**config.mk**
```make
export PLATFORM = asap7
export DESIGN_NAME = pipeline_stage_flush_flat
export DESIGN_NICKNAME = d
export VERILOG_FILES = /design/src/rtl/pipeline_stage_flush_if.sv /design/src/rtl/pipeline_stage_flush.sv /design/src/flat_wrapper.sv
export SDC_FILE = /design/constraint.sdc
export NUM_CORES = 1
export LEC_CHECK = 0
export BUFFER_PORTS_ARGS = -buffer_cell BUFx2_ASAP7_75t_R
export CAP_MARGIN = 20
export CORE_ASPECT_RATIO = 1.5
export CORE_MARGIN = 1.5
export CORE_UTILIZATION = 55
export CORNER = WC
export CTS_BUF_LIST = BUFx16f_ASAP7_75t_R
export CTS_CLUSTER_SIZE = 8
export DETAILED_ROUTE_END_ITERATION = 7
export GPL_TIMING_DRIVEN = 0
export PLACE_DENSITY = 0.86
export SLEW_MARGIN = 40
export SYNTH_ARGS = -nofsm -noshare
export SYNTH_HDL_FRONTEND = slang
export SYNTH_SLANG_ARGS = --single-unit
```
**constraint.sdc**
```tcl
# times in ps, capacitances in fF
create_clock -name clk -period 910 [get_ports clk]
set_input_delay 136.5 -clock clk [delete_from_list [all_inputs] [get_ports clk]]
set_output_delay 136.5 -clock clk [all_outputs]
set_load 3 [all_outputs]
```
**src/rtl/pipeline_stage_flush_if.sv**
```systemverilog
// rtl/pipeline_stage_flush_if.sv - upstream/downstream transaction bundle for pipeline_stage_flush
interface pipeline_stage_flush_if #(
  parameter int ADDRESS_WIDTH = 32,
  parameter int ID_WIDTH      = 4
);
  logic [ADDRESS_WIDTH-1:0] in_address;
  logic [ID_WIDTH-1:0]      in_id;
  logic                     in_valid;
  logic                     out_stall;
  logic [ADDRESS_WIDTH-1:0] out_address;
  logic [ID_WIDTH-1:0]      out_id;
  logic                     out_valid;
  logic                     in_stall;

  modport master (
    output in_address, in_id, in_valid, in_stall,
    input  out_stall, out_address, out_id, out_valid
  );

  modport slave (
    input  in_address, in_id, in_valid, in_stall,
    output out_stall, out_address, out_id, out_valid
  );
endinterface

```
**src/rtl/pipeline_stage_flush.sv**
```systemverilog
// rtl/pipeline_stage_flush.sv - FIFO pipeline stage with address offset, flush and stall counter
module pipeline_stage_flush #(
  parameter int ADDRESS_WIDTH = 32,
  parameter int ID_WIDTH      = 4,
  parameter int DEPTH         = 2,
  parameter int SUBTRACT      = 0,
  localparam int OCC_W        = $clog2(DEPTH + 1),
  localparam int PTR_W        = (DEPTH > 1) ? $clog2(DEPTH) : 1
) (
  input  logic                     clk,
  input  logic                     reset,
  input  logic [ADDRESS_WIDTH-1:0] stage_offset,
  input  logic                     flush,
  output logic [OCC_W-1:0]         occupancy,
  output logic [15:0]              stall_cycles,
  pipeline_stage_flush_if.slave    bus
);

  logic [ADDRESS_WIDTH-1:0] mem_address [DEPTH];
  logic [ID_WIDTH-1:0]      mem_id      [DEPTH];
  logic [PTR_W-1:0]         rd_ptr;
  logic [PTR_W-1:0]         wr_ptr;
  logic [OCC_W-1:0]         occ_q;
  logic [15:0]              stall_q;
  logic [ADDRESS_WIDTH-1:0] entry_address;
  logic                     full;
  logic                     push;
  logic                     pop;

  function automatic logic [PTR_W-1:0] ptr_inc(input logic [PTR_W-1:0] p);
    if (p == PTR_W'(DEPTH - 1)) return '0;
    else return p + 1'b1;
  endfunction

  assign entry_address = (SUBTRACT != 0) ? (bus.in_address - stage_offset)
                                         : (bus.in_address + stage_offset);

  // out_stall depends only on registered occupancy, never on this cycle's inputs
  assign full          = (occ_q == OCC_W'(DEPTH));
  assign bus.out_stall = full;
  assign bus.out_valid = (occ_q != '0);
  assign push          = bus.in_valid && !full && !flush;
  assign pop           = bus.out_valid && !bus.in_stall && !flush;

  assign bus.out_address = mem_address[rd_ptr];
  assign bus.out_id      = mem_id[rd_ptr];
  assign occupancy       = occ_q;
  assign stall_cycles    = stall_q;

  always_ff @(posedge clk) begin
    if (reset) begin
      occ_q   <= '0;
      rd_ptr  <= '0;
      wr_ptr  <= '0;
      stall_q <= '0;
      for (int i = 0; i < DEPTH; i++) begin
        mem_address[i] <= '0;
        mem_id[i]      <= '0;
      end
    end else begin
      if (flush) begin
        // Aligning wr_ptr to rd_ptr empties the queue without disturbing the head outputs
        occ_q  <= '0;
        wr_ptr <= rd_ptr;
      end else begin
        if (push) begin
          mem_address[wr_ptr] <= entry_address;
          mem_id[wr_ptr]      <= bus.in_id;
          wr_ptr              <= ptr_inc(wr_ptr);
        end
        if (pop) begin
          rd_ptr <= ptr_inc(rd_ptr);
        end
        if (push && !pop) begin
          occ_q <= occ_q + 1'b1;
        end else if (pop && !push) begin
          occ_q <= occ_q - 1'b1;
        end
      end
      if (bus.out_valid && bus.in_stall && !flush && (stall_q != 16'hFFFF)) begin
        stall_q <= stall_q + 16'd1;
      end
    end
  end

endmodule

```
**src/flat_wrapper.sv**
```systemverilog
// flat-port wrapper written by rule: the top's interface ports become plain ports
module pipeline_stage_flush_flat 
#(
  parameter int ADDRESS_WIDTH = 32,
  parameter int ID_WIDTH      = 4,
  parameter int DEPTH         = 2,
  parameter int SUBTRACT      = 0,
  localparam int OCC_W        = $clog2(DEPTH + 1),
  localparam int PTR_W        = (DEPTH > 1) ? $clog2(DEPTH) : 1
)
  (clk, reset, stage_offset, flush, occupancy, stall_cycles, bus_in_address, bus_in_id, bus_in_valid, bus_in_stall, bus_out_stall, bus_out_address, bus_out_id, bus_out_valid);
  pipeline_stage_flush_if #(.ADDRESS_WIDTH(ADDRESS_WIDTH), .ID_WIDTH(ID_WIDTH)) bus_i ();
  input  logic clk;
  input  logic reset;
  input  logic [ADDRESS_WIDTH-1:0] stage_offset;
  input  logic flush;
  output logic [OCC_W-1:0] occupancy;
  output logic [15:0] stall_cycles;
  input wire logic [$bits(bus_i.in_address)-1:0] bus_in_address;
  input wire logic [$bits(bus_i.in_id)-1:0] bus_in_id;
  input wire logic [$bits(bus_i.in_valid)-1:0] bus_in_valid;
  input wire logic [$bits(bus_i.in_stall)-1:0] bus_in_stall;
  output wire logic [$bits(bus_i.out_stall)-1:0] bus_out_stall;
  output wire logic [$bits(bus_i.out_address)-1:0] bus_out_address;
  output wire logic [$bits(bus_i.out_id)-1:0] bus_out_id;
  output wire logic [$bits(bus_i.out_valid)-1:0] bus_out_valid;
  assign bus_i.in_address = bus_in_address;
  assign bus_i.in_id = bus_in_id;
  assign bus_i.in_valid = bus_in_valid;
  assign bus_i.in_stall = bus_in_stall;
  assign bus_out_stall = bus_i.out_stall;
  assign bus_out_address = bus_i.out_address;
  assign bus_out_id = bus_i.out_id;
  assign bus_out_valid = bus_i.out_valid;
  pipeline_stage_flush #(.ADDRESS_WIDTH(ADDRESS_WIDTH), .ID_WIDTH(ID_WIDTH), .DEPTH(DEPTH), .SUBTRACT(SUBTRACT)) u_core (.clk(clk), .reset(reset), .stage_offset(stage_offset), .flush(flush), .occupancy(occupancy), .stall_cycles(stall_cycles), .bus(bus_i));
endmodule
```
Yosys cells after proc, flatten, opt, wreduce, memory -nomap -nowiden
Memories as Yosys holds them, arrays and structs flattened. A register that Yosys moved wholly into a read port is not among the register bits.
Index checks and enable logic that the tools add are counted.
{ "word_totals": {"ff_bits": 20, "ramBits": 72, "inputBits": 73, "out_inout_bits": 56, "word_cells": 58, "n_memories": 2} }
{ "mem_list": {"columns": ["memory", "depth", "word_bits", "read_ports", "rd_ports_with_merged_regs", "write_ports", "line", "rtl"], "rows": [
  ["u_core.mem_address", 2, 32, 1, 1, 2, "pipeline_stage_flush.sv:19", "logic [ADDRESS_WIDTH-1:0] mem_address [DEPTH];"],
  ["u_core.mem_id", 2, 4, 1, 1, 2, "pipeline_stage_flush.sv:20", "logic [ID_WIDTH-1:0] mem_id [DEPTH];"]
]} }
{ "op_classes": {"add_sub_neg": 6, "eq_ne": 2, "mux": 22, "n_bitwise": 1, "reduce_logical": 21} }
{ "ops": {"columns": ["operator", "n"], "rows": [
  ["$add A32 B32 Y32", 1],
  ["$mux W32", 1],
  ["$reduce_or A32 Y1", 1],
  ["$mux W1", 18],
  ["$add A16 B1 Y16 const B", 1],
  ["$ne A16 B16 Y1 const B", 1],
  ["$logic_and A1 B1 Y1", 9],
  ["$reduce_bool A2 Y1", 3],
  ["$logic_not A1 Y1", 5],
  ["$mux W2", 2],
  ["$mux W4", 1],
  ["$reduce_or A4 Y1", 1],
  ["$add A1 B1 Y1 const B", 2],
  ["$add A2 B1 Y2 const B", 1],
  ["$eq A2 B2 Y1 const B", 1],
  ["$reduce_and A2 Y1", 1],
  ["$reduce_or A2 Y1", 1],
  ["$sub A2 B1 Y2 const B", 1],
  ["$not A1 Y1", 1]
]} }

Longest topological paths before layout
Gate-level depths: netlist of run 1.
{ "logic_depth": {"ltp_word": 10, "mapped_depth": 10, "ltp_nobuf": 9} }

Worst setup path after synthesis of run 1
Ideal clock, no wire load.
{ "synth_path": {"path_type": "in2reg", "start": "input stage_offset[2]", "end": "memory u_core.mem_address[0][17]", "setup_time_ps": 26.9, "arrival_ps": 519.3, "t_required_ps": 883.1, "slack_ps": 363.9, "cell_stages": 8, "path_buffers": 1, "cell_sequence": "AO222x2 OA211x2 AO32x1 AO221x2 AO21x1 XOR2x2 OA211x2 BUFx6f"} }
{ "synth_rtl": {"columns": ["item", "line", "rtl"], "rows": [
  ["from (decl)", "flat_wrapper.sv:15", "input logic [ADDRESS_WIDTH-1:0] stage_offset;"],
  ["to (decl)", "pipeline_stage_flush.sv:19", null]
]} }

==> flow_summary.toml, run 1 <==
[clock_tree]
cts_buffer_depth = 2
tritoncts = "built"
ctsHoldBuffers = 0
cts-resized-gates = 0
cts_made_buffers = 9
insertion_delay_ps = 67
cts.sinks = 93
cts_setup_buffers = 0
clock-root-buffer = "BUFx16f"
clkTransAtPathRegs_ps = 17
ctsHtreeMaxLevel = 3

[timing]
finalCritPeriodShare = 0.595
final_hold_viol_count = 0
max_freq_mhz = 1850
worst_slew_pin_slew_ps = 122
setup_viol_count_final = 0
fin_skew_ps = 6.05
final_max_slew_viol_count = 0
slew-limit-headroom = 0.620
setup_ws_ps = 368
finalSetupTns_ps = 0
finalCriticalPeriod_ps = 542
rsz0062_at_grt = "no"

[synth]
ys_warn_count = 1
synth_xor_area_frac = 0.0945
synth_compound_area_frac = 0.293
synth.area.top_cells = "DFFHQNx1, OA21x2, AND2x2"
synthDistinctLibCells = 40
synthAdderAreaFrac = 0.0291
async_flop_share = 0
synth_comb_area_leader = "compound AO/OA/AOI/OAI gates"
synth_area_per_cell_um2 = 0.124
yosys.area_share.simple = 0.250
synth_area_um2 = 102
synth_flop_cell = "DFFHQNx1"
yosysSeqAreaShare = 0.266
netlist_instances = 819
yosysTopAreaCell = "DFFHQNx1"
synth_top_area_frac = 0.266
ys_seq_elements = 93
syn_nets = 893

[placement]
placed_area_um2 = 115
io_buffers = 126
place_ws_ps = 298
place.gp.congestion = 0.557
dp_hpwl_mm = 1.87

[min_path]
holdPathStages = 1
min-delay-start = "u_core.mem_address[1][29]$_SDFFCE_PN0P_"
worstHoldPathType = "register to register"
holdPathEnd = "u_core.mem_address[1][29]$_SDFFCE_PN0P_"

[floorplan]
start_util = 0.558
die_w_um = 14.1
die-area_um2 = 277
core-area_um2 = 182
io_pins = 129
dieHeight_um = 19.7
fp-row-count = 61

[route]
first_pass_iters = 4
wl_per_cell_um = 2.14
post-route-drc-count = 0
postRouteAntennaNets = 0
drt_iter0_drc = 149
wl_mm = 2.32
route.vias.total = 7961
routed_via_density = 7.35

[cells_and_area]
n_antenna_cell = 0
final_core_util = 0.650
nets = 1030
n_fill_cell = 975
layout_common_cells = "BUFx2, DFFHQNx1, INVx1, AND2x2, NAND2x1"
final_common_cell = "BUFx2"
area_growth_pct = 16.3
drive_above_1_share = 0.485
final_area_um2 = 118

[critical_path]
rr_worst_depth = 7
arrival_ps = 588
critPathBufInv = 2
crit_top_cell = "OA211x2"
path_class = "input port to register"
path_cells = "BUFx2 -> AO222x2 -> OA211x2 -> AO32x1 -> AO221x2 -> AO21x1 -> XOR2x2 -> OA211x2 -> BUFx6f"
rr_startpoint = "u_core.stall_cycles[1]$_SDFFE_PP0P_"
endpoint_kind = "register"
cp_slowest_cell = "AO222x2"
r2r_end = "u_core.stall_cycles[12]$_SDFFE_PP0P_"
path_delay_family = "compound AO/OA/AOI/OAI gates"
critical_path_required_ps = 956
worst_setup_path_start_kind = "input port"
slowest_delay_ps = 66
rrSetupSlack_ps = 388
worst-path-max-fanout = 5

[global_route]
grt_overflow = 0
grt_pass1_wl_mm = 3.58
first_global_vias = 7533
grt_max_degree = 16
track_usage = 0.0988

[power]
power_density_nw_per_um2 = 2530
power_w = 0.000299
p_leak_nw = 1510
peakVddDrop_mv = 2.26

[outcome]
run_status = "completed"

[run]
drv_cap = 0
[worst reg2reg max path, stage delays in order, from the launching register on]
cell	delay, ps
DFFHQNx1	107
OR4x1	79
OR5x1	85
AO211x2	49
OR3x1	64
OR3x1	58
NAND2x1	19
AND3x1	38
[synth_stat cells, types with 2 or more instances]
| cell type | count |
|---|---|
| OR2x2 | 13 |
| AO31x2 | 5 |
| AOI22x1 | 3 |
| XOR2x2 | 34 |
| AO21x1 | 54 |
| AO22x1 | 2 |
| AND3x1 | 33 |
| OR5x1 | 3 |
| AO32x1 | 5 |
| OR3x1 | 21 |
| AOI21x1 | 15 |
| MAJx2 | 21 |
| AO211x2 | 3 |
| OR4x1 | 8 |
| AND2x2 | 71 |
| AO221x2 | 3 |
| AOI211x1 | 6 |
| XNOR2x2 | 26 |
| INVx1 | 75 |
| NAND2x1 | 70 |
| AO221x1 | 12 |
| NOR2x1 | 14 |
| AND4x1 | 30 |
| OAI21x1 | 17 |
| BUFx2 | 43 |
| OA31x2 | 8 |
| OAI22x1 | 20 |
| DFFHQNx1 | 93 |
| OA211x2 | 24 |
| NOR3x1 | 10 |
| OA21x2 | 68 |
[logic make-up (layout without fill, tap and decap cells)]
kind of cell,after synthesis,after routing
AOI/OAI and AO/OA,248,248
xor gates and xnor gates,60,60
adders and majority gates,22,22
buffers and inverters,121,263
DFF,93,93
and+or+nand+nor,275,275
[report_power, final]
group / internal (W) / total [W] / leakage [nW] / switching, W
clock network: 0.0000663 / 0.000105 / 82.7 / 0.0000384
registers: 0.000102 / 0.000105 / 242 / 0.00000300
logic: 0.0000431 / 0.0000892 / 1190 / 0.0000449
[how the worst max path moves through the flow]
stage                          startpoint                                      end  cells past startpoint
after detailed placement  stage_offset[2]  u_core.mem_address[0][17]$_SDFFCE_PN0P_                      9
after floorplan           stage_offset[2]  u_core.mem_address[0][17]$_SDFFCE_PN0P_                      8
after global routing      stage_offset[2]  u_core.mem_address[0][17]$_SDFFCE_PN0P_                      9
final                     stage_offset[2]  u_core.mem_address[0][17]$_SDFFCE_PN0P_                      9
after global placement    stage_offset[2]  u_core.mem_address[0][17]$_SDFFCE_PN0P_                      9
after CTS                 stage_offset[2]  u_core.mem_address[0][17]$_SDFFCE_PN0P_                      9
[per-stage QoR]
step	hold slack, ps	cells
finish	77.3	1083
global route	79.3	1083
CTS	77.5	1083
detailed placement	77.4	1067
global placement	76.5	1067
floorplan	74.7	819
[state kept, by name (all words and copies together), names as in the netlist, named ones only]
| register | flops |
|---|---|
| u_core.wr_ptr | 1 |
| u_core.occupancy | 2 |
| u_core.mem_id | 8 |
| u_core.rd_ptr | 1 |
| u_core.mem_address | 64 |
| u_core.stall_cycles | 16 |
[per-layer routing]
layer  GRT usage  up-vias  wire, µm
M1             -     3151         -
M2         0.182     4280       729
M3         0.237      440      1280
M4        0.0184       90       191
M5        0.0342        0       113
M6             0        0         0
M7             0        -         0
[area by class of cell]
| class | count | area, µm² | area share |
|---|---|---|---|
| multi-input cells | 605 | 67.9 | 0.573 |
| flip-flops and latches | 93 | 27.1 | 0.229 |
| repair buffers | 126 | 9.19 | 0.0775 |
| well taps | 122 | 3.56 | 0.0300 |
| plain buffers | 46 | 3.54 | 0.0299 |
| clock buffers | 11 | 3.53 | 0.0298 |
| inverters | 75 | 3.28 | 0.0277 |
| clock inverters | 5 | 0.350 | 0.00295 |
Power figures use the tool's default switching activity.
==> run 2, diff against run 1 <==
ABC_AREA = 1   (was default)
clock period = 570 ps   (was 910 ps; I/O delays follow)
==> flow_summary.toml, run 2 <==
[floorplan]
die_w_um = 14.6
die-area_um2 = 298
io_pins = 129
core-area_um2 = 197
dieHeight_um = 20.4
start_util = 0.564
fp-row-count = 63

[cells_and_area]
final_common_cell = "BUFx2"
drive_above_1_share = 0.287
nets = 1145
max_flop_register = "u_core.mem_address"
n_antenna_cell = 0
layout_common_cells = "BUFx2, NOR2x1, NAND2x1, INVx1, OAI21x1"
area_growth_pct = 15.7
final_area_um2 = 128
largest_reg_flops = 64

[clock_tree]
cts-resized-gates = 0
cts.sinks = 93
cts_setup_buffers = 0
tritoncts = "built"
clkTransAtPathRegs_ps = 18
ctsHoldBuffers = 0
clock-root-buffer = "BUFx16f"
cts_buffer_depth = 2
ctsHtreeMaxLevel = 3
cts_made_buffers = 9
insertion_delay_ps = 67

[route]
routed_via_density = 6.55
route.vias.total = 7877
first_pass_iters = 4
drt_iter0_drc = 154
post-route-drc-count = 0
postRouteAntennaNets = 0
wl_per_cell_um = 1.86
wl_mm = 2.23

[placement]
dp_hpwl_mm = 1.95
placed_area_um2 = 124
io_buffers = 127
place.gp.congestion = 0.551

[global_route]
grt_max_degree = 19
grt_pass1_wl_mm = 3.55
first_global_vias = 7670
grt_overflow = 0
track_usage = 0.0923

[synth]
ys_seq_elements = 93
synth.area.top_cells = "DFFHQNx1, NOR2x1, OAI21x1"
synth_area_per_cell_um2 = 0.119
synth_area_um2 = 111
synth_xor_area_frac = 0.103
synth_compound_area_frac = 0.278
yosysTopAreaCell = "DFFHQNx1"
synthTopCellsByCount = "NOR2x1, NAND2x1, INVx1"
synth_top_area_frac = 0.245
synth_flop_cell = "DFFHQNx1"
synthDistinctLibCells = 35
syn_nets = 1007
netlist_instances = 933
yosysMostFrequentCell = "NOR2x1"
ys_warn_count = 1
yosysSeqAreaShare = 0.245
synth_comb_area_leader = "simple AND/OR/NAND/NOR gates"
synthAdderAreaFrac = 0.00184
async_flop_share = 0
yosys.area_share.simple = 0.299

[min_path]
worstHoldPathType = "input port to register"

[power]
peakVddDrop_mv = 2.00
power_density_nw_per_um2 = 3670
p_leak_nw = 1490

[critical_path]
worst_setup_path_start_kind = "register"
path_class = "register to register"
critical_path_required_ps = 621
arrival_ps = 533
worst-path-max-fanout = 9
endpoint_kind = "register"

[timing]
rsz0062_at_grt = "no"
finalSetupTns_ps = 0
worst_slew_pin_slew_ps = 167
finalCriticalPeriod_ps = 481
setup_viol_count_final = 0
slew-limit-headroom = 0.479
max_freq_mhz = 2080
fin_skew_ps = 5.49
final_max_slew_viol_count = 0
final_hold_viol_count = 0
finalCritPeriodShare = 0.844

[outcome]
run_status = "completed"

[run]
drv_cap = 0
[run 2: worst max-delay path, cell delays in order, from the launching register on]
cell and delay, ps:
DFFHQNx1 100, NOR2x2 46, NAND2x2 41, NOR3x2 33, NAND3x2 36, NOR2x2 35, NAND3x2 34, OAI21x1 63
NAND2x1 38, AND2x4 34
[run 2: final timing paths]
path / depth (start not counted) / slack [ps] / from / to
worst max-delay path: 9 / 89 / u_core.stall_cycles[0]$_SDFFE_PP0P_ / u_core.stall_cycles[0]$_SDFFE_PP0P_
worst min-delay path: 2 / 57 / bus_in_id[2] / u_core.mem_id[1][2]$_SDFFCE_PN0P_
worst max register to register: 9 / 89 / u_core.stall_cycles[0]$_SDFFE_PP0P_ / u_core.stall_cycles[0]$_SDFFE_PP0P_
worst min register to register: 1 / 77 / u_core.mem_address[0][12]$_SDFFCE_PN0P_ / u_core.mem_address[0][12]$_SDFFCE_PN0P_
[run 2: report_power, final]
| group | internal, W | switching, W |
|---|---|---|
| Combinational | 0.0000570 | 0.0000848 |
| Sequential | 0.000163 | 0.00000364 |
| Clock | 0.0000920 | 0.0000688 |
| Total | 0.000312 | 0.000157 |
[run 2: cells by family (layout without fill, tap and decap cells)]
family                   after synthesis  in the layout
AND/OR/NAND/NOR                      340            340
AO/OA/AOI/OAI                        269            269
buffers and inverters                159            302
flip-flops                            93             93
XOR/XNOR                              71             71
adder cells (fa/ha/maj)                1              1
[run 2: layout make-up]
cell class	count	area, µm²
multi-input combinational	681	75.6
inverter	132	6.02
timing repair buffer	127	9.26
buffer	27	2.19
tap	126	3.67
fill	1065	68.3
clock buffer	9	2.89
clock inverter	7	1.59
sequential	93	27.1
[run 2: metrics by stage]
step	setup WS, ps	power [W]	instances	util	hold slack [ps]
floorplan	118	0.000284	933	-	74.7
global placement	70.2	0.000314	1186	0.630	76.7
global route	68.8	0.000483	1202	0.653	54.7
CTS	86.5	0.000472	1202	0.653	55.9
finish	88.9	0.000471	1202	0.653	56.8
detailed placement	67.1	0.000315	1186	0.630	77.4
[run 2: routing by layer]
layer  part of all wire  vias up  wire length, µm  global-route usage
M1                    -     3271                -                   -
M2                 0.32     4211              726               0.171
M3                 0.57      321             1270               0.224
M4                0.062       74              139              0.0189
M5                0.045        0              100              0.0269
M6                    0        0                0                   0
M7                    0        -                0                   0
==> run 3, diff against run 2 <==
ABC_AREA = 0   (was 1)
clock period = 500 ps   (was 570 ps; I/O delays follow)
==> flow_summary.toml, run 3 (same netlist as run 1, synthesis figures left out) <==
[outcome]
run_status = "completed"

[critical_path]
slowest_delay_ps = 85
critical_path_required_ps = 544
path_cells = "OR4x1 -> OR5x1 -> AO211x2 -> OR3x1 -> OR3x1 -> NAND2x1 -> AND3x1"
worst-path-max-fanout = 4
path_delay_family = "simple AND/OR/NAND/NOR gates"
cp_slowest_cell = "OR5x1"
endpoint_kind = "register"
path_class = "register to register"
worst_setup_path_start_kind = "register"
crit_top_cell = "OR3x1"
arrival_ps = 530
critPathBufInv = 0

[timing]
final_hold_viol_count = 0
worst_slew_pin_slew_ps = 119
max_freq_mhz = 2060
slew-limit-headroom = 0.627
setup_viol_count_final = 0
final_max_slew_viol_count = 0
fin_skew_ps = 5.60
finalCritPeriodShare = 0.972
finalCriticalPeriod_ps = 486
rsz0062_at_grt = "no"
whs_ps = 49.2

[cells_and_area]
final_core_util = 0.653
seqCellArea_um2 = 27.1
fin_cells = 1091
layout_common_cells = "BUFx2, DFFHQNx1, INVx1, AND2x2, NAND2x1"
nets = 1038
n_fill_cell = 974
drive_above_1_share = 0.489
final_common_cell = "BUFx2"
multi_input_area_um2 = 67.9
final_area_um2 = 119
largest_reg_flops = 64
area_growth_pct = 16.9
n_antenna_cell = 0
max_flop_register = "u_core.mem_address"

[placement]
placed_area_um2 = 115
io_buffers = 126
place.gp.congestion = 0.557
place_inst = 1067
dp_hpwl_mm = 1.87

[clock_tree]
tritoncts = "built"
ctsHoldBuffers = 0
insertion_delay_ps = 67
cts_made_buffers = 9
ctsHtreeMaxLevel = 3
cts.sinks = 93
clock-root-buffer = "BUFx16f"
clkTransAtPathRegs_ps = 17
cts_buffer_depth = 2

[power]
power_density_nw_per_um2 = 4570
power_w = 0.000544
p_leak_nw = 1520
peakVddDrop_mv = 4.12

[floorplan]
die_w_um = 14.1
start_util = 0.558
die-area_um2 = 277
core-area_um2 = 182
fp-row-count = 61
dieHeight_um = 19.7
io_pins = 129

[route]
dr_wl_m4_um = 184
post-route-drc-count = 0
postRouteAntennaNets = 0
route.vias.total = 8016
routed_via_density = 7.35
first_pass_iters = 4
wl_mm = 2.33
wl_per_cell_um = 2.13
drt_iter0_drc = 147
wl_m2_um = 741
routed-wl-m3_mm = 1.29

[global_route]
track_usage = 0.0993
first_global_vias = 7568
grt_max_degree = 16
grt_pass1_wl_mm = 3.59
grt_overflow = 0

[min_path]
worstHoldPathType = "input port to register"

[run]
drv_cap = 0
run 3: layout make-up:
class / instances / area share
Tap cell: 122 / 0.0299
Clock inverter: 5 / 0.00294
Sequential cell: 93 / 0.228
Clock buffer: 11 / 0.0296
Inverter: 75 / 0.0276
Timing Repair Buffer: 134 / 0.0820
Buffer: 46 / 0.0300
Multi-Input combinational cell: 605 / 0.570
run 3: worst paths after layout:
path | startpoint | end | slack, ps | cells after the start
hold reg to reg | u_core.mem_address[1][19]$_SDFFCE_PN0P_ | u_core.mem_address[1][19]$_SDFFCE_PN0P_ | 78 | 1
setup / recovery | u_core.stall_cycles[3]$_SDFFE_PP0P_ | u_core.stall_cycles[12]$_SDFFE_PP0P_ | 14 | 7
setup reg to reg | u_core.stall_cycles[3]$_SDFFE_PP0P_ | u_core.stall_cycles[12]$_SDFFE_PP0P_ | 14 | 7
hold / removal | bus_in_id[0] | u_core.mem_id[1][0]$_SDFFCE_PN0P_ | 49 | 2
run 3: repair_timing:
action	4_1_cts	5_1_grt
pin swaps	0	1
resized for setup	0	2
endpoints found under the setup margin	1	16
setup buffers	4	4
run 3: layer usage:
metal	track usage	share of wire	up-vias
M7	0	0	-
M6	0	0	0
M5	0.0342	0.049	0
M4	0.0184	0.079	90
M3	0.238	0.55	450
M2	0.182	0.32	4309
M1	-	-	3167
run 3: worst register-to-register path: cells and delay by family, from the launching register on:
kind,cells,stage delay [ps]
compound gates,1,50
flops,1,82
simple gates,6,333
run 3: report_power, final:
group | leakage, nW | internal [W] | total, W | switching [W]
combinational | 1200 | 0.0000786 | 0.000162 | 0.0000820
sequential | 242 | 0.000186 | 0.000192 | 0.00000540
clock | 82.7 | 0.000121 | 0.000190 | 0.0000698
total | 1520 | 0.000385 | 0.000544 | 0.000157
run 3: metrics by stage:
step                      worst slack, ps  TNS, ps
after floorplan                      2.38        0
after global placement              -48.3     -421
after detailed placement            -50.7     -577
after CTS                            6.73        0
after global routing                 3.29        0
final                                14.0        0
